The PDK used here is ASAP7 with modified .lib files: the timing, capacitance and power values were changed, while the .lef, .gds and wire RC files are unchanged. All results below are for the modified .lib, and differ from what the original PDK gives.

===== src/rtl/gpo_pad_tx_pkg.sv =====
// Shared types and helpers for the GPIO pad serial transmitter.
// Optional even-parity bit is enabled by defining GPO_PAD_TX_PARITY_EN.
package gpo_pad_tx_pkg;

  // Widest word the parity helper accepts; narrower words are zero-extended.
  localparam int unsigned MaxDataW = 16;

  // Level the line rests at whenever it is driven but not carrying a start or data bit.
  localparam logic IdleLevel = 1'b1;

  typedef enum logic [2:0] {
    StIdle,
    StLead,
    StStart,
    StData,
`ifdef GPO_PAD_TX_PARITY_EN
    StParity,
`endif
    StStop,
    StTrail
  } tx_state_e;

  // Even parity: the XOR of all bits, so the word plus parity has an even count of ones.
  function automatic logic even_parity(input logic [MaxDataW-1:0] word);
    return ^word;
  endfunction

endpackage


===== src/rtl/gpo_pad_tx_if.sv =====
// Word handshake between a producer and the pad transmitter.
interface gpo_pad_tx_if #(
  parameter int unsigned DataW = 8
);
  logic [DataW-1:0] tx_data;
  logic             tx_valid;
  logic             tx_ready;

  modport master (output tx_data, output tx_valid, input tx_ready);
  modport slave  (input tx_data, input tx_valid, output tx_ready);
endinterface


===== src/rtl/gpo_pad_tx_bittimer.sv =====
// Bit-period down-counter: a bit lasts div+1 clocks, bit_tick_o marks its last clock.
module gpo_pad_tx_bittimer #(
  parameter int unsigned DivW = 16
) (
  input  logic            clk_i,
  input  logic            rst_i,
  input  logic            en_i,
  input  logic            load_i,
  input  logic [DivW-1:0] div_i,
  output logic            bit_tick_o
);

  logic [DivW-1:0] cnt_q;

  // Not gated by load_i: tx_ready depends on the tick and load depends on tx_ready.
  assign bit_tick_o = en_i & (cnt_q == '0);

  // Load restarts the bit; otherwise count down and reload at each bit boundary.
  always_ff @(posedge clk_i or posedge rst_i) begin
    if (rst_i) begin
      cnt_q <= '0;
    end else if (load_i) begin
      cnt_q <= div_i;
    end else if (en_i) begin
      if (cnt_q == '0) begin
        cnt_q <= div_i;
      end else begin
        cnt_q <= cnt_q - 1'b1;
      end
    end
  end

endmodule


===== src/rtl/gpo_pad_tx.sv =====
// GPIO pad transmit path: frames parallel words as start/data(LSB first)/stop bits with
// output-enable guard intervals. Define GPO_PAD_TX_PARITY_EN to add an even-parity bit.
module gpo_pad_tx
  import gpo_pad_tx_pkg::*;
#(
  parameter int unsigned DataW     = 8,
  parameter int unsigned DivW      = 16,
  parameter int unsigned GuardBits = 1
) (
  input  logic            clk_i,
  input  logic            rst_i,
  input  logic            en_i,
  input  logic [DivW-1:0] div_i,
  gpo_pad_tx_if.slave     bus,
  output logic            busy_o,
  output logic            do_o,
  output logic            oe_o,
  output logic            pu_o
);

  localparam int unsigned MaxBits = (DataW > GuardBits) ? DataW : GuardBits;
  localparam int unsigned CntW    = $clog2(MaxBits) + 1;

  tx_state_e        state_q;
  logic [DataW-1:0] shift_q;
  logic [DataW-1:0] shift_next;
  logic [DivW-1:0]  div_q;
  logic [DivW-1:0]  timer_div;
  logic [CntW-1:0]  bit_cnt_q;
  logic             do_q;
  logic             oe_q;
  logic             pu_q;
  logic             accept;
  logic             bit_tick;
  logic             timer_en;
  logic             last_data;
  logic             last_guard;
`ifdef GPO_PAD_TX_PARITY_EN
  logic             parity_q;
`endif

  assign bus.tx_ready = en_i & ~rst_i &
                        ((state_q == StIdle) || (state_q == StTrail) ||
                         ((state_q == StStop) && bit_tick));
  assign accept       = bus.tx_valid & bus.tx_ready;

  // A freshly accepted divisor must time the very first bit, before div_q updates.
  assign timer_div  = accept ? div_i : div_q;
  assign timer_en   = (state_q != StIdle);
  assign shift_next = shift_q >> 1;
  assign last_data  = (bit_cnt_q == CntW'(DataW - 1));
  assign last_guard = (bit_cnt_q == CntW'(GuardBits - 1));

  gpo_pad_tx_bittimer #(
    .DivW (DivW)
  ) u_bittimer (
    .clk_i      (clk_i),
    .rst_i      (rst_i),
    .en_i       (timer_en),
    .load_i     (accept),
    .div_i      (timer_div),
    .bit_tick_o (bit_tick)
  );

  // Frame FSM with registered pad outputs set alongside each transition.
  always_ff @(posedge clk_i or posedge rst_i) begin
    if (rst_i) begin
      state_q   <= StIdle;
      shift_q   <= '0;
      div_q     <= '0;
      bit_cnt_q <= '0;
      do_q      <= IdleLevel;
      oe_q      <= 1'b0;
      pu_q      <= 1'b1;
`ifdef GPO_PAD_TX_PARITY_EN
      parity_q  <= 1'b0;
`endif
    end else if (!en_i) begin
      state_q   <= StIdle;
      bit_cnt_q <= '0;
      do_q      <= IdleLevel;
      oe_q      <= 1'b0;
      pu_q      <= 1'b1;
    end else begin
      if (accept) begin
        shift_q  <= bus.tx_data;
        div_q    <= div_i;
`ifdef GPO_PAD_TX_PARITY_EN
        parity_q <= even_parity(MaxDataW'(bus.tx_data));
`endif
      end
      unique case (state_q)
        StIdle: begin
          if (accept) begin
            state_q   <= StLead;
            bit_cnt_q <= '0;
            do_q      <= IdleLevel;
            oe_q      <= 1'b1;
            pu_q      <= 1'b0;
          end
        end
        StLead: begin
          if (bit_tick) begin
            if (last_guard) begin
              state_q   <= StStart;
              bit_cnt_q <= '0;
              do_q      <= 1'b0;
            end else begin
              bit_cnt_q <= bit_cnt_q + 1'b1;
            end
          end
        end
        StStart: begin
          if (bit_tick) begin
            state_q <= StData;
            do_q    <= shift_q[0];
          end
        end
        StData: begin
          if (bit_tick) begin
            bit_cnt_q <= '0;
            if (last_data) begin
`ifdef GPO_PAD_TX_PARITY_EN
              state_q <= StParity;
              do_q    <= parity_q;
`else
              state_q <= StStop;
              do_q    <= IdleLevel;
`endif
            end else begin
              bit_cnt_q <= bit_cnt_q + 1'b1;
              shift_q   <= shift_next;
              do_q      <= shift_next[0];
            end
          end
        end
`ifdef GPO_PAD_TX_PARITY_EN
        StParity: begin
          if (bit_tick) begin
            state_q <= StStop;
            do_q    <= IdleLevel;
          end
        end
`endif
        StStop: begin
          if (bit_tick) begin
            bit_cnt_q <= '0;
            if (accept) begin
              state_q <= StStart;
              do_q    <= 1'b0;
            end else begin
              state_q <= StTrail;
              do_q    <= IdleLevel;
            end
          end
        end
        StTrail: begin
          // A new word here skips the lead guard since the line is already driven.
          if (accept) begin
            state_q   <= StStart;
            bit_cnt_q <= '0;
            do_q      <= 1'b0;
          end else if (bit_tick) begin
            if (last_guard) begin
              state_q   <= StIdle;
              bit_cnt_q <= '0;
              do_q      <= IdleLevel;
              oe_q      <= 1'b0;
              pu_q      <= 1'b1;
            end else begin
              bit_cnt_q <= bit_cnt_q + 1'b1;
            end
          end
        end
        default: begin
          state_q <= StIdle;
          do_q    <= IdleLevel;
          oe_q    <= 1'b0;
          pu_q    <= 1'b1;
        end
      endcase
    end
  end

  assign do_o   = do_q;
  assign oe_o   = oe_q;
  assign pu_o   = pu_q;
  assign busy_o = oe_q;

endmodule


===== src/flat_wrapper.sv =====
// flat-port wrapper written by rule: the top's interface ports become plain ports
module gpo_pad_tx_flat import gpo_pad_tx_pkg::*;
#(
  parameter int unsigned DataW     = 8,
  parameter int unsigned DivW      = 16,
  parameter int unsigned GuardBits = 1
)
  (clk_i, rst_i, en_i, div_i, busy_o, do_o, oe_o, pu_o, bus_tx_data, bus_tx_valid, bus_tx_ready);
  gpo_pad_tx_if #(.DataW(DataW)) bus_i ();
  input  logic clk_i;
  input  logic rst_i;
  input  logic en_i;
  input  logic [DivW-1:0] div_i;
  output logic busy_o;
  output logic do_o;
  output logic oe_o;
  output logic pu_o;
  input wire logic [$bits(bus_i.tx_data)-1:0] bus_tx_data;
  input wire logic [$bits(bus_i.tx_valid)-1:0] bus_tx_valid;
  output wire logic [$bits(bus_i.tx_ready)-1:0] bus_tx_ready;
  assign bus_i.tx_data = bus_tx_data;
  assign bus_i.tx_valid = bus_tx_valid;
  assign bus_tx_ready = bus_i.tx_ready;
  gpo_pad_tx #(.DataW(DataW), .DivW(DivW), .GuardBits(GuardBits)) u_core (.clk_i(clk_i), .rst_i(rst_i), .en_i(en_i), .div_i(div_i), .bus(bus_i), .busy_o(busy_o), .do_o(do_o), .oe_o(oe_o), .pu_o(pu_o));
endmodule

===== config.mk =====
export PLATFORM = asap7
export DESIGN_NAME = gpo_pad_tx_flat
export DESIGN_NICKNAME = d
export VERILOG_FILES = /design/src/rtl/gpo_pad_tx_pkg.sv /design/src/rtl/gpo_pad_tx_if.sv /design/src/rtl/gpo_pad_tx_bittimer.sv /design/src/rtl/gpo_pad_tx.sv /design/src/flat_wrapper.sv
export SDC_FILE = /design/constraint.sdc
export NUM_CORES = 1
export LEC_CHECK = 0
export ABC_AREA = 0
export BC_NLDM_LIB_FILES = /design/modified/asap7sc7p5t_AO_RVT_FF_nldm_211120.lib /design/modified/asap7sc7p5t_INVBUF_RVT_FF_nldm_220122.lib /design/modified/asap7sc7p5t_OA_RVT_FF_nldm_211120.lib /design/modified/asap7sc7p5t_SIMPLE_RVT_FF_nldm_211120.lib /design/modified/asap7sc7p5t_SEQ_RVT_FF_nldm_220123.lib
export BUFFER_PORTS_ARGS = -buffer_cell BUFx3_ASAP7_75t_R
export CAP_MARGIN = 20
export CORE_ASPECT_RATIO = 1.75
export CORE_MARGIN = 0.5
export CORE_UTILIZATION = 60
export CORNER = BC
export CTS_BUF_LIST = BUFx8_ASAP7_75t_R BUFx16f_ASAP7_75t_R
export DETAILED_ROUTE_END_ITERATION = 7
export GPL_TIMING_DRIVEN = 0
export PLACE_DENSITY = 0.83
export SKIP_LAST_GASP = 1
export SLEW_MARGIN = 20
export SYNTH_ARGS = -nofsm -noshare
export SYNTH_HDL_FRONTEND = slang
export SYNTH_SLANG_ARGS = --single-unit

===== constraint.sdc =====
# times in ps, capacitances in fF
create_clock -name clk_i -period 506 [get_ports clk_i]
set_input_delay 75.9 -clock clk_i [delete_from_list [all_inputs] [get_ports clk_i]]
set_output_delay 75.9 -clock clk_i [all_outputs]
set_load 1 [all_outputs]

===== asap7_excerpts/config.mk =====
# Some lines of asap7/config.mk
# A value set with ?= is a default, which the design's own settings replace.
export DONT_USE_CELLS          = *x1p*_ASAP7* *xp*_ASAP7*
export DONT_USE_CELLS          += SDF* ICG*
export IO_PLACER_H             ?= M4
export IO_PLACER_V             ?= M5
export MIN_ROUTING_LAYER       ?= M2
export MIN_CLK_ROUTING_LAYER   ?= M4
export MAX_ROUTING_LAYER       ?= M7

===== asap7_excerpts/tech.lef =====
# Some lines of asap7/lef/asap7_tech_1x_201209.lef
LAYER M1
  TYPE ROUTING ;
  DIRECTION VERTICAL ;
  PITCH 0.036 ;
  WIDTH 0.018 ;
END M1
LAYER M2
  TYPE ROUTING ;
  DIRECTION HORIZONTAL ;
  WIDTH 0.018 ;
  PITCH 0.045 0.036 ;
END M2
LAYER M3
  TYPE ROUTING ;
  DIRECTION VERTICAL ;
  PITCH 0.036 ;
  WIDTH 0.018 ;
END M3
LAYER M4
  TYPE ROUTING ;
  DIRECTION HORIZONTAL ;
  PITCH 0.048 ;
  WIDTH 0.024 ;
END M4
LAYER M5
  TYPE ROUTING ;
  DIRECTION VERTICAL ;
  PITCH 0.048 ;
  WIDTH 0.024 ;
END M5
LAYER M6
  TYPE ROUTING ;
  DIRECTION HORIZONTAL ;
  PITCH 0.064 ;
  WIDTH 0.032 ;
END M6
LAYER M7
  TYPE ROUTING ;
  DIRECTION VERTICAL ;
  PITCH 0.064 ;
  WIDTH 0.032 ;
  TYPE ROUTING ;
  DIRECTION VERTICAL ;
END M7
# Some lines of asap7/lef/asap7sc7p5t_28_R_1x_220121a.lef
SITE asap7sc7p5t
  CLASS CORE ;
  SIZE 0.054 BY 0.270 ;
END asap7sc7p5t

===== asap7_excerpts/setRC.tcl =====
# Some lines of asap7/setRC.tcl
# kohm/um and fF/um, for estimates until the routed wires are extracted.
set_layer_rc -layer M2 -resistance 4.62311E-02 -capacitance 1.84542E-01
set_layer_rc -layer M3 -resistance 3.63251E-02 -capacitance 1.53955E-01
set_layer_rc -layer M4 -resistance 2.03083E-02 -capacitance 1.89434E-01
set_layer_rc -layer M5 -resistance 1.93005E-02 -capacitance 1.71593E-01
set_layer_rc -layer M6 -resistance 1.18619E-02 -capacitance 1.76146E-01
set_layer_rc -layer M7 -resistance 1.25311E-02 -capacitance 1.47030E-01
set_wire_rc -signal -resistance 3.23151E-02 -capacitance 1.73323E-01
set_wire_rc -clock -resistance 5.13971E-02 -capacitance 1.44549E-01

===== asap7_excerpts/modified/cells.lib =====
/* modified .lib: these are not the original PDK's values */
/* Excerpt of the modified library that the flow read. Cells: for some kinds of gate, the type with
   the most instances after synthesis of run 1. It also covers part of the worst setup path after
   layout of run 1. Some of that path's arcs have their delay table, with only the index points near
   the path's slews and loads. Where several tables fit an arc's edges, the slowest sets its delay;
   tables that set no delay on this path are left out. Further tables are examples, with their first
   few index points only. Units and nominal conditions, the same in each file, are given once.
   Everything else is left out. */
/* /design/modified/asap7sc7p5t_AO_RVT_FF_nldm_211120.lib (modified) */
library (asap7sc7p5t_AO_RVT_FF_nldm_211120) {
  delay_model : table_lookup;
  capacitive_load_unit (1,ff);
  leakage_power_unit : "1pW";
  time_unit : "1ps";
  voltage_unit : "1V";
  nom_voltage : 0.77;
  lu_table_template (delay_template_7x7_x1) {
    variable_1 : input_net_transition;
    variable_2 : total_output_net_capacitance;
  }
  power_lut_template (power_template_7x7_x1) {
    variable_1 : input_transition_time;
    variable_2 : total_output_net_capacitance;
  }
  cell (AO21x1_ASAP7_75t_R) {
    area : 0.08748;
    leakage_power () {
      value : 200.117;
    }
    pin (Y) {
      direction : output;
      function : "(A1 * A2) + (B)";
      internal_power () {
        related_pin : "B";
        when : "(!A1 * !A2)";
        rise_power (power_template_7x7_x1) {
          index_1 ("5, 10, 20");
          index_2 ("0.72, 1.44");
          values ( \
            "0.11958, 0.125206", \
            "0.113839, 0.118468", \
            "0.110477, 0.114673" \
          );
        }
      }
    }
    pin (A1) {
      direction : input;
      capacitance : 0.496006;
      rise_capacitance : 0.496006;
      fall_capacitance : 0.489278;
    }
    pin (A2) {
      direction : input;
      capacitance : 0.507338;
      rise_capacitance : 0.507338;
      fall_capacitance : 0.507201;
    }
    pin (B) {
      direction : input;
      capacitance : 0.50757;
      rise_capacitance : 0.501454;
      fall_capacitance : 0.50757;
    }
  }
  cell (AO21x2_ASAP7_75t_R) {
    area : 0.10206;
    pin (Y) {
      direction : output;
      function : "(A1 * A2) + (B)";
      timing () {
        related_pin : "B";
        timing_sense : positive_unate;
        timing_type : combinational;
        when : "(!A1 * A2)";
        cell_fall (delay_template_7x7_x1) {
          index_1 ("5, 10, 20");
          index_2 ("1.44, 2.88, 5.76");
          values ( \
            "29.2674, 33.2658, 39.9138", \
            "31.0819, 35.0941, 41.7367", \
            "34.7034, 38.688, 45.3159" \
          );
        }
      }
    }
    pin (A1) {
      direction : input;
      capacitance : 0.495708;
      rise_capacitance : 0.495708;
      fall_capacitance : 0.490326;
    }
    pin (A2) {
      direction : input;
      capacitance : 0.508446;
      rise_capacitance : 0.508386;
      fall_capacitance : 0.508446;
    }
    pin (B) {
      direction : input;
      capacitance : 0.508649;
      rise_capacitance : 0.502893;
      fall_capacitance : 0.508649;
    }
  }
  cell (AOI21x1_ASAP7_75t_R) {
    area : 0.11664;
    pin (Y) {
      direction : output;
      function : "(!A1 * !B) + (!A2 * !B)";
      timing () {
        related_pin : "B";
        timing_sense : negative_unate;
        timing_type : combinational;
        when : "(A1 * !A2)";
        cell_rise (delay_template_7x7_x1) {
          index_1 ("10, 20");
          index_2 ("0.36, 0.72, 1.44");
          values ( \
            "12.9605, 14.5618, 17.6498", \
            "16.2882, 18.4253, 22.3061" \
          );
        }
      }
    }
    pin (A1) {
      direction : input;
      capacitance : 0.991832;
      rise_capacitance : 0.978624;
      fall_capacitance : 0.991832;
    }
    pin (A2) {
      direction : input;
      capacitance : 0.871816;
      rise_capacitance : 0.871072;
      fall_capacitance : 0.871816;
    }
    pin (B) {
      direction : input;
      capacitance : 0.993296;
      rise_capacitance : 0.993296;
      fall_capacitance : 0.991304;
    }
  }
}
/* /design/modified/asap7sc7p5t_INVBUF_RVT_FF_nldm_220122.lib (modified) */
library (asap7sc7p5t_INVBUF_RVT_FF_nldm_211120) {
  lu_table_template (delay_template_7x7_x1) {
    variable_1 : input_net_transition;
    variable_2 : total_output_net_capacitance;
  }
  cell (BUFx2_ASAP7_75t_R) {
    area : 0.0729;
    leakage_power () {
      value : 128.728;
    }
    pin (Y) {
      direction : output;
      function : "A";
    }
    pin (A) {
      direction : input;
      capacitance : 0.478945;
      rise_capacitance : 0.478945;
      fall_capacitance : 0.478666;
    }
  }
  cell (BUFx3_ASAP7_75t_R) {
    area : 0.08748;
    pin (Y) {
      direction : output;
      function : "A";
      timing () {
        related_pin : "A";
        timing_sense : positive_unate;
        timing_type : combinational;
        cell_rise (delay_template_7x7_x1) {
          index_1 ("5, 10");
          index_2 ("1.44, 2.88");
          values ( \
            "14.6149, 16.7211", \
            "16.541, 18.6198" \
          );
        }
      }
    }
    pin (A) {
      direction : input;
      capacitance : 0.575616;
      rise_capacitance : 0.575494;
      fall_capacitance : 0.575616;
    }
  }
  cell (BUFx6f_ASAP7_75t_R) {
    area : 0.1458;
    pin (Y) {
      direction : output;
      function : "A";
      timing () {
        related_pin : "A";
        timing_sense : positive_unate;
        timing_type : combinational;
        cell_fall (delay_template_7x7_x1) {
          index_1 ("10, 20");
          index_2 ("5.76, 11.52");
          values ( \
            "18.88, 22.3587", \
            "22.7867, 26.2017" \
          );
        }
      }
    }
    pin (A) {
      direction : input;
      capacitance : 1.10652;
      rise_capacitance : 1.10652;
      fall_capacitance : 1.10358;
    }
  }
  cell (INVx1_ASAP7_75t_R) {
    area : 0.04374;
    leakage_power () {
      value : 78.605;
    }
    pin (Y) {
      direction : output;
      function : "!A";
    }
    pin (A) {
      direction : input;
      capacitance : 0.670042;
      rise_capacitance : 0.670004;
      fall_capacitance : 0.670042;
    }
  }
  cell (INVx2_ASAP7_75t_R) {
    area : 0.05832;
    pin (Y) {
      direction : output;
      function : "!A";
      timing () {
        related_pin : "A";
        timing_sense : negative_unate;
        timing_type : combinational;
        cell_fall (delay_template_7x7_x1) {
          index_1 ("5, 10, 20");
          index_2 ("46.08, 92.16");
          values ( \
            "56.9017, 110.785", \
            "58.5362, 112.33", \
            "61.5495, 115.496" \
          );
        }
      }
    }
    pin (A) {
      direction : input;
      capacitance : 1.29404;
      rise_capacitance : 1.2931;
      fall_capacitance : 1.29404;
    }
  }
}
/* /design/modified/asap7sc7p5t_OA_RVT_FF_nldm_211120.lib (modified) */
library (asap7sc7p5t_OA_RVT_FF_nldm_211120) {
  lu_table_template (delay_template_7x7_x1) {
    variable_1 : input_net_transition;
    variable_2 : total_output_net_capacitance;
  }
  power_lut_template (power_template_7x7_x1) {
    variable_1 : input_transition_time;
    variable_2 : total_output_net_capacitance;
  }
  cell (OA211x2_ASAP7_75t_R) {
    area : 0.11664;
    leakage_power () {
      value : 271.379;
    }
    pin (Y) {
      direction : output;
      function : "(A1 * B * C) + (A2 * B * C)";
      timing () {
        related_pin : "B";
        timing_sense : positive_unate;
        timing_type : combinational;
        when : "(A1 * A2 * C)";
        cell_fall (delay_template_7x7_x1) {
          index_1 ("20, 40, 80, 160, 320");
          index_2 ("1.44, 2.88, 5.76");
          values ( \
            "53.9023, 59.0282, 67.1902", \
            "66.2913, 71.3597, 79.5119", \
            "86.6559, 92.1155, 100.666", \
            "116.197, 122.279, 131.555", \
            "160.376, 167.221, 177.62" \
          );
        }
      }
      timing () {
        related_pin : "C";
        timing_sense : positive_unate;
        timing_type : combinational;
        when : "(A1 * A2 * B)";
        cell_fall (delay_template_7x7_x1) {
          index_1 ("10, 20, 40");
          index_2 ("1.44, 2.88, 5.76");
          values ( \
            "51.0337, 56.2272, 64.4636", \
            "56.8733, 62.0755, 70.2851", \
            "69.5019, 74.7077, 82.8937" \
          );
        }
      }
      internal_power () {
        related_pin : "C";
        when : "(!A1 * A2 * B)";
        rise_power (power_template_7x7_x1) {
          index_1 ("5, 10");
          index_2 ("1.44, 2.88");
          values ( \
            "0.198334, 0.203519", \
            "0.196495, 0.201504" \
          );
        }
      }
    }
    pin (A1) {
      direction : input;
      capacitance : 0.422109;
      rise_capacitance : 0.418578;
      fall_capacitance : 0.422109;
    }
    pin (A2) {
      direction : input;
      capacitance : 0.444927;
      rise_capacitance : 0.444652;
      fall_capacitance : 0.444927;
    }
    pin (B) {
      direction : input;
      capacitance : 0.340873;
      rise_capacitance : 0.340873;
      fall_capacitance : 0.335627;
    }
    pin (C) {
      direction : input;
      capacitance : 0.348864;
      rise_capacitance : 0.348864;
      fall_capacitance : 0.342531;
    }
  }
}
/* /design/modified/asap7sc7p5t_SIMPLE_RVT_FF_nldm_211120.lib (modified) */
library (asap7sc7p5t_SIMPLE_RVT_FF_nldm_250407) {
  lu_table_template (delay_template_7x7) {
    variable_1 : input_net_transition;
    variable_2 : total_output_net_capacitance;
  }
  cell (AND3x1_ASAP7_75t_R) {
    area : 0.08748;
    cell_leakage_power : 163.14;
    leakage_power () {
      value : 163.14;
    }
    pin (Y) {
      direction : output;
      function : "(A * B * C)";
      timing () {
        related_pin : "A";
        timing_sense : positive_unate;
        timing_type : combinational;
        cell_rise (delay_template_7x7) {
          index_1 ("5, 10, 20");
          index_2 ("0.72, 1.44");
          values ( \
            "20.3637, 23.6733", \
            "21.9871, 25.2783", \
            "25.2052, 28.5137" \
          );
        }
      }
    }
    pin (A) {
      direction : input;
      capacitance : 0.653322;
      rise_capacitance : 0.652422;
      fall_capacitance : 0.653322;
    }
    pin (B) {
      direction : input;
      capacitance : 0.612447;
      rise_capacitance : 0.612447;
      fall_capacitance : 0.601276;
    }
    pin (C) {
      direction : input;
      capacitance : 0.645417;
      rise_capacitance : 0.645417;
      fall_capacitance : 0.633478;
    }
  }
  cell (NAND2x1_ASAP7_75t_R) {
    area : 0.08748;
    cell_leakage_power : 162.111;
    leakage_power () {
      value : 162.111;
    }
    pin (Y) {
      direction : output;
      function : "(!A) + (!B)";
      timing () {
        related_pin : "A";
        timing_sense : negative_unate;
        timing_type : combinational;
        cell_rise (delay_template_7x7) {
          index_1 ("5, 10");
          index_2 ("0.72, 1.44, 2.88");
          values ( \
            "13.2609, 16.6848, 23.3403", \
            "16.0637, 19.508, 26.2088" \
          );
        }
      }
    }
    pin (A) {
      direction : input;
      capacitance : 0.809235;
      rise_capacitance : 0.809235;
      fall_capacitance : 0.783983;
    }
    pin (B) {
      direction : input;
      capacitance : 0.810412;
      rise_capacitance : 0.809205;
      fall_capacitance : 0.810412;
    }
  }
  cell (NOR2x1_ASAP7_75t_R) {
    area : 0.08748;
    cell_leakage_power : 107.343;
    leakage_power () {
      value : 107.343;
    }
    pin (Y) {
      direction : output;
      function : "(!A * !B)";
      timing () {
        related_pin : "A";
        timing_sense : negative_unate;
        timing_type : combinational;
        cell_rise (delay_template_7x7) {
          index_1 ("5, 10");
          index_2 ("0.72, 1.44, 2.88");
          values ( \
            "6.79579, 8.68784, 12.3885", \
            "8.01646, 9.9689, 13.688" \
          );
        }
      }
    }
    pin (A) {
      direction : input;
      capacitance : 0.795291;
      rise_capacitance : 0.768508;
      fall_capacitance : 0.795291;
    }
    pin (B) {
      direction : input;
      capacitance : 0.806059;
      rise_capacitance : 0.806059;
      fall_capacitance : 0.804628;
    }
  }
  cell (OR3x1_ASAP7_75t_R) {
    area : 0.08748;
    cell_leakage_power : 170.368;
    leakage_power () {
      value : 170.368;
    }
    pin (Y) {
      direction : output;
      function : "(A) + (B) + (C)";
      timing () {
        related_pin : "A";
        timing_sense : positive_unate;
        timing_type : combinational;
        cell_rise (delay_template_7x7) {
          index_1 ("5, 10");
          index_2 ("0.72, 1.44");
          values ( \
            "10.1852, 12.3074", \
            "11.62, 13.7449" \
          );
        }
      }
    }
    pin (A) {
      direction : input;
      capacitance : 0.581789;
      rise_capacitance : 0.581789;
      fall_capacitance : 0.580696;
    }
    pin (B) {
      direction : input;
      capacitance : 0.545736;
      rise_capacitance : 0.535299;
      fall_capacitance : 0.545736;
    }
    pin (C) {
      direction : input;
      capacitance : 0.575179;
      rise_capacitance : 0.563515;
      fall_capacitance : 0.575179;
    }
  }
  cell (TIEHIx1_ASAP7_75t_R) {
    area : 0.04374;
    cell_leakage_power : 2.30049;
    leakage_power () {
      value : 2.30049;
    }
    pin (H) {
      direction : output;
      function : "1";
    }
  }
  cell (XNOR2x2_ASAP7_75t_R) {
    area : 0.16038;
    cell_leakage_power : 217.655;
    leakage_power () {
      value : 217.655;
    }
    pin (Y) {
      direction : output;
      function : "(A * B) + (!A * !B)";
      timing () {
        related_pin : "A";
        timing_sense : non_unate;
        timing_type : combinational;
        cell_rise (delay_template_7x7) {
          index_1 ("5, 10");
          index_2 ("1.44, 2.88");
          values ( \
            "20.5279, 22.7727", \
            "21.6718, 23.9219" \
          );
        }
      }
    }
    pin (A) {
      direction : input;
      capacitance : 0.725101;
      rise_capacitance : 0.720806;
      fall_capacitance : 0.725101;
    }
    pin (B) {
      direction : input;
      capacitance : 0.679608;
      rise_capacitance : 0.679608;
      fall_capacitance : 0.615205;
    }
  }
}
/* /design/modified/asap7sc7p5t_SEQ_RVT_FF_nldm_220123.lib (modified) */
library (asap7sc7p5t_SEQ_RVT_FF_nldm_220123) {
  lu_table_template (delay_template_7x7) {
    variable_1 : input_net_transition;
    variable_2 : total_output_net_capacitance;
  }
  power_lut_template (passive_power_template_7x1) {
    variable_1 : input_transition_time;
  }
  cell (DFFASRHQNx1_ASAP7_75t_R) {
    area : 0.37908;
    leakage_power () {
      value : 436.637;
    }
    pin (QN) {
      direction : output;
      function : "IQN";
      timing () {
        related_pin : "CLK";
        timing_sense : non_unate;
        timing_type : rising_edge;
        cell_rise (delay_template_7x7) {
          index_1 ("5, 10");
          index_2 ("0.72, 1.44");
          values ( \
            "52.0909, 57.0709", \
            "54.2272, 59.2214" \
          );
        }
      }
    }
    pin (CLK) {
      direction : input;
      capacitance : 0.483026;
      rise_capacitance : 0.483026;
      fall_capacitance : 0.48284;
      internal_power () {
        when : "(!D * !RESETN * !SETN * !QN)";
        rise_power (passive_power_template_7x1) {
          index_1 ("5, 10");
          values ( \
            "0.28767, 0.283508" \
          );
        }
      }
    }
    pin (D) {
      direction : input;
      capacitance : 0.598492;
      rise_capacitance : 0.598492;
      fall_capacitance : 0.595691;
    }
    pin (RESETN) {
      direction : input;
      capacitance : 0.770793;
      rise_capacitance : 0.770793;
      fall_capacitance : 0.768291;
    }
    pin (SETN) {
      direction : input;
      capacitance : 1.11788;
      rise_capacitance : 1.11563;
      fall_capacitance : 1.11788;
    }
    ff (IQN,IQNN) {
      clear : "!SETN";
      clocked_on : "CLK";
      next_state : "!D";
      preset : "!RESETN";
    }
  }
}

# results with the modified .lib
The excerpt's cells in the synthesized netlist of run 1
- cells by type (cell ; number ; total area (µm²)):
    DFFASRHQNx1 ; 50 ; 18.954
    AO21x1 ; 44 ; 3.849
    NAND2x1 ; 29 ; 2.537
    INVx1 ; 26 ; 1.137
    BUFx2 ; 23 ; 1.677
    AOI21x1 ; 22 ; 2.566
    OA211x2 ; 22 ; 2.566
    NOR2x1 ; 17 ; 1.487
    AND3x1 ; 14 ; 1.225
    OR3x1 ; 11 ; 0.962
    XNOR2x2 ; 4 ; 0.642
    BUFx3 ; 4 ; 0.350
    BUFx6f ; 2 ; 0.292
    AO21x2 ; 1 ; 0.102
    INVx2 ; 1 ; 0.058
    TIEHIx1 ; 1 ; 0.044
    other types (16) ; 79 ; 8.981
    total ; 350 ; 47.429

Slew, load and delay along the final worst setup path of run 1
Loads are pin plus wire capacitance. Wire resistance can move a delay away from a plain table lookup.
- path type: input to register
- arrival at the input port: 75.9 ps
- arc by arc (cell ; arc ; edges ; input wire delay (ps) ; input slew (ps) ; load (fF) ; arc delay (ps) ; arrival at the output (ps)):
    BUFx3 ; A -> Y ; rise -> rise ; 0.0 ; 0.1 ; 2.15 ; 13.7 ; 89.7
    INVx2 ; A -> Y ; rise -> fall ; 0.1 ; 9.6 ; 47.65 ; 54.2 ; 144.1
    OA211x2 ; B -> Y ; fall -> fall ; 1.1 ; 134.6 ; 2.75 ; 112.0 ; 257.2
    OA211x2 ; C -> Y ; fall -> fall ; 0.4 ; 32.2 ; 1.15 ; 63.5 ; 321.0
    BUFx6f ; A -> Y ; fall -> fall ; 0.1 ; 18.5 ; 5.94 ; 22.0 ; 343.1
    AO21x2 ; B -> Y ; fall -> fall ; 1.0 ; 11.7 ; 3.50 ; 36.9 ; 381.1
    OA211x2 ; B -> Y ; fall -> fall ; 0.6 ; 22.4 ; 1.03 ; 53.9 ; 435.5
    AOI21x1 ; B -> Y ; fall -> rise ; 0.1 ; 17.8 ; 0.89 ; 18.4 ; 454.0
- arrival time: 454.1 ps
- data required time: 534.4 ps
- path slack: 80.2 ps

# results with the modified .lib
==> out/metrics.cfg, run 1 <==
[global_routing]
grt_overflow = 0
grt.total_usage = 0.1180
grt_pass1_wl_um = 1470
grt_max_degree = 54
grt_pass1_vias = 3434

[timing]
worst_hold_slack_ps = 45.33
max_freq_mhz = 2349
hold_violations = 0
tightestPinTransition_ps = 161.6
final_max_slew_viol_count = 0
relSlewSlack = 0.4951
finalSetupViolCount = 0
rsz0062_at_grt = no
min_period_ps = 425.8
finClkSkew_ps = 3.063
min_period_over_period = 0.8414
fin_setup_tns_ps = 0

[drt]
wl_per_cell_um = 1.699
drt_iter0_drc = 46
via_per_inst = 6.728
drt-total-wl_um = 892
m2_length_um = 281
m4_length_um = 47
wl_m3_um = 545
highest_layer = M5
ant_nets = 0
first_pass_iters = 3
drc = 0
vias = 3532

[layout]
syn_to_final_growth_pct = 18.23
layout.nets = 466
fin_cells = 525
mostFrequentLayoutCells = DFFASRHQNx1, TIEHIx1, AO21x1
drive_above_1_share = 0.2938
antenna_cells = 0

[clock_tree]
cts-buffers-inserted = 5
cts_tree = done
clock_latency_ps = 48
clockRootBuffer = BUFx8
cts_hold_buffers = 0
cts.sink_count = 50
postCtsSetupBuffers = 0
post_cts_resized = 0
htreeDepth = 2
cts_buffer_depth = 2
clkTransAtPathRegs_ps = 18

[synthesis]
syn_inst = 350
syn_avg_cell_area_um2 = 0.1355
ys_types = 32
seq_area_frac_synth = 0.3996
yosysWarningCount = 1
ys_ff_latch = 50
syn_area_um2 = 47.43

[setup_path]
path_cells = BUFx3 -> INVx2 -> OA211x2 -> OA211x2 -> BUFx6f -> AO21x2 -> OA211x2 -> AOI21x1
endpoint_kind = flop
ff2ff_setup_slack_ps = 126
slowest_stage = OA211x2
critPathLaunchType = input pin
critPathKind = in2reg
cp_num_buf_inv = 3
cp_slowest_stage_delay_ps = 112
critPathTopFamily = compound AO/OA/AOI/OAI gates
crit_required_ps = 534
cpMostUsedCell = OA211x2
critPathArrivalTime_ps = 454
path_max_fanout = 53

[floorplan]
design.core.area_um2 = 77.11
die_w_um = 7.720
pin_count = 33
initial_core_util = 0.6151
die_area_um2 = 98.51
die_h_um = 12.76
num_rows = 43

[status]
status = completed

[placement]
gp_congestion = 0.5329
dp_cells = 517
portBuffers = 32
dp_hpwl_um = 690.3

[power_and_ir_drop]
vdd_drop_max_mv = 4.637
p_per_area_nw_per_um2 = 12750
power_leakage_uw = 0.06435

[flow_run]
cap_violations = 0

[worst_hold_path]
hold_class = in2reg

[power breakdown]
part	total, uW	switching (uW)	internal, uW
Clock	111	48.1	62.5
Sequential	259	53.6	206
Combinational	345	164	181
Total	715	266	449
[synthesized netlist by cell type, drive strengths merged]
library cell	instances	area (um^2)
AO21	45	3.951
INV	27	1.196
XOR2	4	0.6415
AOI21	22	2.566
NOR2	17	1.487
OA211	22	2.566
NOR3	1	0.1604
OAI21	13	1.516
AND3	14	1.225
NAND2	29	2.537
TIEHI	1	0.04374
AND2	11	1.021
AND4	13	1.327
AO211	1	0.2333
AND5	7	0.8165
OAI22	1	0.1458
BUF	29	2.318
OR3	11	0.9623
OR4	3	0.3062
OR2	3	0.2624
AO32	5	0.5832
DFFASRHQN	50	18.95
OA22	1	0.1458
XNOR2	4	0.6415
AOI211	1	0.1750
NAND3	2	0.3208
OA21	13	1.327
[through the flow]
step                      cell area, um^2  setup slack [ps]    util  total power (uW)
after floorplan                     49.57             78.37       -             553.3
after global placement              54.88             28.59  0.7117             598.8
after detailed placement            54.88             26.52  0.7117             604.4
after CTS                           56.07             77.47  0.7272             714.2
after global routing                56.07             59.21  0.7272             739.1
final                               56.07             80.24  0.7272             714.8
[worst reg2reg max path: stages, from the launching register on]
cell and delay (ps):
DFFASRHQNx1 80, AND5x1 54, AND4x1 36, BUFx3 28, AOI21x1 14, OA211x2 45
BUFx2 30, NAND2x1 17, OA211x2 41, BUFx2 18
[flip-flops by register name (all words and copies together) (netlist names)]
signal	count
u_core.busy_o	1
u_core.pu_o	1
u_core.state_q	3
u_core.bit_cnt_q	4
u_core.u_bittimer.cnt_q	16
u_core.do_o	1
u_core.shift_q	8
u_core.div_q	16
[path summary, 6_finish.rpt]
path / from / endpoint / depth (start not counted)
max in group asynchronous: rst_i / u_core.do_o$_DFFE_PP1P_ / 2
min in group asynchronous: rst_i / u_core.div_q[14]$_DFFE_PP0P_ / 2
setup reg to reg: u_core.u_bittimer.cnt_q[0]$_DFFE_PP0P_ / u_core.bit_cnt_q[2]$_DFFE_PP0P_ / 9
hold / removal: div_i[1] / u_core.div_q[1]$_DFFE_PP0P_ / 2
setup / recovery: rst_i / u_core.shift_q[6]$_DFFE_PP0P_ / 8
hold reg to reg: u_core.div_q[6]$_DFFE_PP0P_ / u_core.div_q[6]$_DFFE_PP0P_ / 1
[layout make-up]
class | count | area, um^2
Buffer | 29 | 2.318
Sequential cell | 50 | 18.95
Fill cell | 445 | 21.04
Tap cell | 86 | 2.508
Tie cell | 50 | 2.187
Timing Repair Buffer | 32 | 2.799
Multi-Input combinational cell | 243 | 24.92
Clock inverter | 2 | 0.1458
Clock buffer | 6 | 1.050
Inverter | 27 | 1.196
[routing by layer]
layer | vias to the layer above | track usage
M6 | 0 | 0
M7 | - | 0
M3 | 187 | 0.2962
M1 | 1359 | -
M4 | 32 | 0.01595
M5 | 0 | 0.02913
M2 | 1954 | 0.2205
[cell families after synthesis]
logic type             synth area share
AO/OA/AOI/OAI                    0.2785
buffers and inverters           0.07409
AND/OR/NAND/NOR                  0.2198
XOR/XNOR                        0.02705
flip-flops                       0.3996
other                         0.0009222
Power figures use the tool's default switching activity.
==> inputs of run 2 (changes only) <==
--- a/config.mk
+++ b/config.mk
@@ -5,18 +5,18 @@
 export SDC_FILE = /design/constraint.sdc
 export NUM_CORES = 1
 export LEC_CHECK = 0
-export ABC_AREA = 0
+export ABC_AREA = 1
 export BC_NLDM_LIB_FILES = /design/modified/asap7sc7p5t_AO_RVT_FF_nldm_211120.lib /design/modified/asap7sc7p5t_INVBUF_RVT_FF_nldm_220122.lib /design/modified/asap7sc7p5t_OA_RVT_FF_nldm_211120.lib /design/modified/asap7sc7p5t_SIMPLE_RVT_FF_nldm_211120.lib /design/modified/asap7sc7p5t_SEQ_RVT_FF_nldm_220123.lib
 export BUFFER_PORTS_ARGS = -buffer_cell BUFx3_ASAP7_75t_R
 export CAP_MARGIN = 20
 export CORE_ASPECT_RATIO = 1.75
 export CORE_MARGIN = 0.5
-export CORE_UTILIZATION = 60
+export CORE_UTILIZATION = 55
 export CORNER = BC
 export CTS_BUF_LIST = BUFx8_ASAP7_75t_R BUFx16f_ASAP7_75t_R
 export DETAILED_ROUTE_END_ITERATION = 7
 export GPL_TIMING_DRIVEN = 0
-export PLACE_DENSITY = 0.83
+export PLACE_DENSITY = 0.8
 export SKIP_LAST_GASP = 1
 export SLEW_MARGIN = 20
 export SYNTH_ARGS = -nofsm -noshare
==> constraint.sdc (replaced) <==
# times in ps, capacitances in fF
create_clock -name clk_i -period 350 [get_ports clk_i]
set_input_delay 52.5 -clock clk_i [delete_from_list [all_inputs] [get_ports clk_i]]
set_output_delay 52.5 -clock clk_i [all_outputs]
set_load 1 [all_outputs]
# results with the modified .lib
==> out/metrics.cfg, run 2 <==
[floorplan]
pin_count = 33
die_area_um2 = 130.2
initial_core_util = 0.5640
design.core.area_um2 = 105.0
die_h_um = 14.73
die_w_um = 8.843
num_rows = 50

[worst_hold_path]
holdPathStages = 3
hold_end = u_core.div_q[13]$_DFFE_PP0P_
min_from = div_i[13]
hold_class = in2reg

[layout]
mostFrequentLayoutCells = NOR2x1, INVx1, BUFx3, DFFASRHQNx1, TIEHIx1
final_common_cell = NOR2x1
top_regs = u_core.div_q (16), u_core.u_bittimer.cnt_q (16), u_core.shift_q (8)
drive_above_1_share = 0.2207
layout.nets = 616
antenna_cells = 0
post-route-cell-area_um2 = 69.60
syn_to_final_growth_pct = 17.56
num-fill-cells = 606

[global_routing]
grt_max_degree = 52
grt.total_usage = 0.1050
grt_pass1_vias = 3844
grt_pass1_wl_um = 1712
grt_overflow = 0

[placement]
dp_hpwl_um = 824.4
gp_congestion = 0.5337
portBuffers = 32
place_ws_ps = -0.2472
post_dp_cell_area_um2 = 67.08

[drt]
drt-total-wl_um = 1045
drt_iter0_drc = 43
ant_nets = 0
via_per_inst = 5.713
vias = 3936
first_pass_iters = 4
wl_per_cell_um = 1.517
drc = 0

[synthesis]
synth_ff_type = DFFASRHQNx1
ys_types = 29
syn_area_um2 = 59.21
synth_common_cells = NOR2x1, INVx1, DFFASRHQNx1, AOI21x1
synth_area_leaders = DFFASRHQNx1, NOR2x1, INVx1, AOI21x1, NOR3x1
yosys.area.top_type = DFFASRHQNx1
synth_top_cell_area_share = 0.3201
syn_inst = 483
ys_ff_latch = 50
async_flop_share = 1.000
seq_area_frac_synth = 0.3201
yosysWarningCount = 1
yosysMostFrequentCell = NOR2x1
syn_avg_cell_area_um2 = 0.1226

[clock_tree]
cts_tree = done
cts-buffers-inserted = 5
htreeDepth = 2
cts_buffer_depth = 2
cts.sink_count = 50
clockRootBuffer = BUFx8
post_cts_resized = 0
clock_latency_ps = 48
clkTransAtPathRegs_ps = 17

[power_and_ir_drop]
power_leakage_uw = 0.07814
p_per_area_nw_per_um2 = 19540
vdd_drop_max_mv = 4.539

[setup_path]
r2r_end = u_core.state_q[1]$_DFFE_PP0P_
critPathKind = reg2reg
crit_required_ps = 380
critPathLaunchType = flop
ff2ff_setup_slack_ps = 14
reg2reg_depth = 14
rr_startpoint = u_core.u_bittimer.cnt_q[1]$_DFFE_PP0P_
path_max_fanout = 7
critPathArrivalTime_ps = 366
endpoint_kind = flop

[timing]
min_period_ps = 336.2
rsz0062_at_grt = no
finalSetupViolCount = 0
hold_violations = 0
final_max_slew_viol_count = 0
max_freq_mhz = 2975
relSlewSlack = 0.4637
finClkSkew_ps = 3.540
fin_ws_ps = 13.84
tightestPinTransition_ps = 171.6
min_period_over_period = 0.9605

[flow_run]
cap_violations = 0

[status]
status = completed

==> run 2: routing by layer <==
layer  wire, um  global-route usage  part of all wire  up-vias
M1            -                   -                 -     1608
M2          318              0.1856              0.30     2188
M3          657              0.2662              0.63      111
M4           42             0.01471             0.040       29
M5           25             0.03122             0.024        0
M6            0                   0                 0        0
M7            0                   0                 0        -
==> run 2: timing repair <==
action	CTS	global route
setup endpoints to repair	10	15
pin swaps	0	3
setup buffers	2	15
hold buffers	0	0
==> run 2: through the flow <==
step	util	total power [uW]	TNS [ps]	instances	hold slack, ps
after floorplan	-	1089	0	532	52.50
after global placement	0.6390	1177	0	664	57.54
after detailed placement	0.6390	1190	-0.3848	664	58.15
after CTS	0.6506	1345	0	674	13.90
after global routing	0.6631	1415	0	689	13.24
final	0.6631	1360	0	689	14.02
==> run 2: worst max path at each step <==
stage / to / depth (start not counted) / start / slack [ps]
floorplan: u_core.u_bittimer.cnt_q[12]$_DFFE_PP0P_ / 15 / u_core.u_bittimer.cnt_q[0]$_DFFE_PP0P_ / 32
global placement: u_core.u_bittimer.cnt_q[12]$_DFFE_PP0P_ / 15 / u_core.u_bittimer.cnt_q[0]$_DFFE_PP0P_ / 2
detailed placement: u_core.u_bittimer.cnt_q[5]$_DFFE_PP0P_ / 15 / u_core.u_bittimer.cnt_q[0]$_DFFE_PP0P_ / -0.2
CTS: u_core.u_bittimer.cnt_q[4]$_DFFE_PP0P_ / 15 / u_core.u_bittimer.cnt_q[1]$_DFFE_PP0P_ / 7
global route: u_core.state_q[0]$_DFFE_PP0P_ / 14 / u_core.u_bittimer.cnt_q[1]$_DFFE_PP0P_ / 1
finish: u_core.state_q[1]$_DFFE_PP0P_ / 14 / u_core.u_bittimer.cnt_q[1]$_DFFE_PP0P_ / 14
==> run 2: cell type report <==
class                   count  area, um^2  share of cell area
multi-input cells         305       33.02              0.4744
flip-flops and latches     50       18.95              0.2723
inverters                 114       5.220             0.07499
repair buffers             49       4.287             0.06158
well taps                 100       2.916             0.04189
tie cells                  50       2.187             0.03142
plain buffers              13       1.983             0.02849
clock buffers               5      0.8748             0.01257
clock inverters             3      0.1604            0.002304
==> run 2: logic make-up (layout without fill, tap and decap cells) <==
group / count (synthesis) / count (layout) / share of synthesized area
and+or+nand+nor: 222 / 222 / 0.3728
other: 1 / 50 / 0.0007387
DFF: 50 / 50 / 0.3201
buffers and inverters: 127 / 184 / 0.1214
xor gates and xnor gates: 13 / 13 / 0.03521
AOI/OAI and AO/OA: 70 / 70 / 0.1497
==> run 2: report_power, final <==
| part | internal [uW] | switching [uW] | leakage, uW |
|---|---|---|---|
| clock | 75.9 | 70.4 | 0.00132 |
| sequential | 315 | 80.0 | 0.0134 |
| combinational | 381 | 438 | 0.0634 |
==> run 2: worst max-delay path: stages (launching register included) <==
cell and delay, ps:
DFFASRHQNx1 76, BUFx3 28, INVx1 7, NOR2x1 11, NAND2x2 22, NOR2x2 20
NAND2x2 30, NOR3x1 22, NOR2x1 11, NOR2x1 8, NOR2x1 7, NOR2x1 15
NAND2x2 31, NOR3x1 16, NOR2x2 8
==> inputs of run 3 (changes only) <==
--- a/config.mk
+++ b/config.mk
@@ -9,16 +9,18 @@
 export BC_NLDM_LIB_FILES = /design/modified/asap7sc7p5t_AO_RVT_FF_nldm_211120.lib /design/modified/asap7sc7p5t_INVBUF_RVT_FF_nldm_220122.lib /design/modified/asap7sc7p5t_OA_RVT_FF_nldm_211120.lib /design/modified/asap7sc7p5t_SIMPLE_RVT_FF_nldm_211120.lib /design/modified/asap7sc7p5t_SEQ_RVT_FF_nldm_220123.lib
 export BUFFER_PORTS_ARGS = -buffer_cell BUFx3_ASAP7_75t_R
 export CAP_MARGIN = 20
-export CORE_ASPECT_RATIO = 1.75
+export CORE_ASPECT_RATIO = 0.8
 export CORE_MARGIN = 0.5
 export CORE_UTILIZATION = 55
 export CORNER = BC
 export CTS_BUF_LIST = BUFx8_ASAP7_75t_R BUFx16f_ASAP7_75t_R
 export DETAILED_ROUTE_END_ITERATION = 7
 export GPL_TIMING_DRIVEN = 0
-export PLACE_DENSITY = 0.8
+export PLACE_DENSITY = 0.79
 export SKIP_LAST_GASP = 1
 export SLEW_MARGIN = 20
 export SYNTH_ARGS = -nofsm -noshare
 export SYNTH_HDL_FRONTEND = slang
+export SYNTH_HIERARCHICAL = 1
+export SYNTH_MINIMUM_KEEP_SIZE = 0
 export SYNTH_SLANG_ARGS = --single-unit
# results with the modified .lib
==> out/metrics.cfg, run 3 <==
[status]
status = finished, violations left
violations = setup timing

[layout]
top_regs = u_core/div_q (16), u_core/u_bittimer/cnt_q (16), u_core/shift_q (8)
num-fill-cells = 530
drive_above_1_share = 0.2681
antenna_cells = 0
final_common_cell = NOR2x1
layout.nets = 662
mostFrequentLayoutCells = NOR2x1, INVx1, BUFx3
syn_to_final_growth_pct = 23.20

[floorplan]
design.core.area_um2 = 108.1
die_h_um = 10.45
initial_core_util = 0.5681
die_area_um2 = 133.9
num_rows = 34
die_w_um = 12.81
pin_count = 33

[synthesis]
synth_common_cells = NOR2x1, INVx1, DFFASRHQNx1, NOR3x1, AO21x1
synth_area_leaders = DFFASRHQNx1, NOR2x1, NOR3x1, INVx1, AO21x1
yosysWarningCount = 34
syn_inst = 496
synth_ff_type = DFFASRHQNx1
synth_compound_area_frac = 0.09926
synth_top_cell_area_share = 0.3087
syn_avg_cell_area_um2 = 0.1238
ys_types = 27
ys_ff_latch = 50
syn_area_um2 = 61.40
synth_fa_ha_area_frac = 0
async_flop_share = 1.000
synth-xor-area-share = 0.03657
seq_area_frac_synth = 0.3087
synth_comb_area_leader = simple AND/OR/NAND/NOR gates
yosys.area.top_type = DFFASRHQNx1
synth-simple-area-share = 0.4412
yosysMostFrequentCell = NOR2x1

[setup_path]
path_max_fanout = 9
critPathKind = reg2reg
ff2ff_setup_slack_ps = -6
crit_required_ps = 380
endpoint_kind = flop
critPathArrivalTime_ps = 386
critPathLaunchType = flop

[timing]
fin_setup_tns_ps = -58.91
min_period_over_period = 1.017
final_max_slew_viol_count = 0
max_freq_mhz = 2809
finClkSkew_ps = 3.124
rsz0062_at_grt = yes
worst_hold_slack_ps = 18.01
relSlewSlack = 0.3152
finalSetupViolCount = 19
hold_violations = 0
fin_ws_ps = -5.955
tightestPinTransition_ps = 219.1
min_period_ps = 356.0

[drt]
vias = 4270
m4_length_um = 108
drc = 0
ant_nets = 0
drt_iter0_drc = 45
m2_length_um = 462
wl_per_cell_um = 1.577
drt-total-wl_um = 1107
via_per_inst = 6.083
first_pass_iters = 4
wl_m3_um = 527

[global_routing]
grt_pass1_vias = 3899
grt_pass1_wl_um = 1790
grt_overflow = 0
grt_max_degree = 35
grt.total_usage = 0.1036

[clock_tree]
cts_tree = done
cts_hold_buffers = 0
cts_buffer_depth = 2
clkTransAtPathRegs_ps = 18
cts.sink_count = 50
cts-buffers-inserted = 5
htreeDepth = 2
clockRootBuffer = BUFx8
clock_latency_ps = 48

[flow_run]
cap_violations = 0

[worst_hold_path]
hold_class = in2reg

[power_and_ir_drop]
internal-power_uw = 888.1
seqPwrFrac = 0.234
vdd_drop_max_mv = 4.611
p_per_area_nw_per_um2 = 20000
p_switching_uw = 624.5
p_total_uw = 1513
swShare = 0.4128
power_leakage_uw = 0.08917
power_frac_comb = 0.666
p_clk_frac = 0.100

[placement]
gp_congestion = 0.5774
portBuffers = 32
dp_hpwl_um = 779.3

==> run 3: cell types whose count changed in the layout (fill, tap and decap cells not counted), sizes merged, moves of 7 or more <==
| cell | before | now |
|---|---|---|
| AOI211 | 8 | 1 |
| AOI21 | 33 | 13 |
| NOR2 | 156 | 187 |
| AO21 | 5 | 33 |
| NOR3 | 19 | 42 |
| BUF | 67 | 105 |
| AND3 | 14 | 3 |
| INV | 117 | 101 |
==> run 3: worst paths after layout <==
path,from,endpoint,cells after the start
max,u_core/u_bittimer/cnt_q[8]$_DFFE_PP0P_,u_core/u_bittimer/cnt_q[13]$_DFFE_PP0P_,21
max reg2reg,u_core/u_bittimer/cnt_q[8]$_DFFE_PP0P_,u_core/u_bittimer/cnt_q[13]$_DFFE_PP0P_,21
min,bus_tx_data[7],u_core/shift_q[7]$_DFFE_PP0P_,3
max in group asynchronous,rst_i,u_core/pu_o$_DFFE_PP1P_,2
min reg2reg,u_core/do_o$_DFFE_PP1P_,u_core/do_o$_DFFE_PP1P_,3
min in group asynchronous,rst_i,u_core/u_bittimer/cnt_q[15]$_DFFE_PP0P_,2
==> run 3: stage by stage <==
step,std cells,cell area (um^2),worst slack [ps],utilization
detailed placement,644,68.77,-78.74,0.6364
finish,702,75.64,-5.955,0.6999
floorplan,544,63.99,-44.42,-
global placement,644,68.77,-74.54,0.6364
global route,702,75.64,-17.49,0.6999
CTS,690,74.08,0.1057,0.6855
==> run 3: critical path: stages, from the launching register on <==
cell and delay (ps):
DFFASRHQNx1 68, NAND2x2 17, NOR2x1 15, INVx2 8, NOR2x1 7, INVx1 7, NOR2x1 9, AND4x2 37
NOR2x1 10, NOR3x1 11, NOR2x2 11, NOR3x2 13, BUFx12f 19, BUFx12f 17, BUFx12f 17, AO21x1 23
NOR2x1 11, NOR2x1 8, INVx1 6, NOR2x1 7, NOR2x1 7, INVx1 7
==> run 3: final cells by class <==
cell class                      count  area (um^2)  area share
Tap cell                           68        1.983     0.02621
Inverter                           99        4.695     0.06207
Multi-Input combinational cell    328        35.62      0.4709
Clock inverter                      2       0.1750    0.002313
Tie cell                           50        2.187     0.02891
Clock buffer                        5       0.8748     0.01157
Sequential cell                    50        18.95      0.2506
Buffer                             17        3.106     0.04106
Timing Repair Buffer               83        8.048      0.1064
==> run 3: power groups by stage <==
| stage | clock network, uW | logic (uW) | registers, uW |
|---|---|---|---|
| after floorplan | 0 | 760 | 370 |
| after global routing | 158 | 1050 | 359 |
| final | 151 | 1010 | 354 |
| after global placement | 0 | 826 | 377 |
| after CTS | 152 | 973 | 354 |
| after detailed placement | 0 | 836 | 378 |
==> run 3: kinds of logic (layout without fill, tap and decap cells) <==
group / Yosys count / after routing
simple gates: 256 / 256
compound gates: 58 / 58
xor+xnor: 14 / 14
buf+inv: 116 / 206
other cells: 2 / 50
flops: 50 / 50
==> run 3: per-layer routing <==
metal | vias to the layer above | part of all wire | GRT usage
M5 | 0 | 0.0081 | 0.01358
M7 | - | 0 | 0
M1 | 1706 | - | -
M3 | 232 | 0.48 | 0.1912
M4 | 16 | 0.098 | 0.02807
M2 | 2316 | 0.42 | 0.2763
M6 | 0 | 0 | 0
==> run 3: repair_timing <==
item,in CTS,in global routing
setup buffers,37,11
setup endpoints to repair,51,33
pin swaps,13,13
cloned,2,1
gates resized for setup,17,10
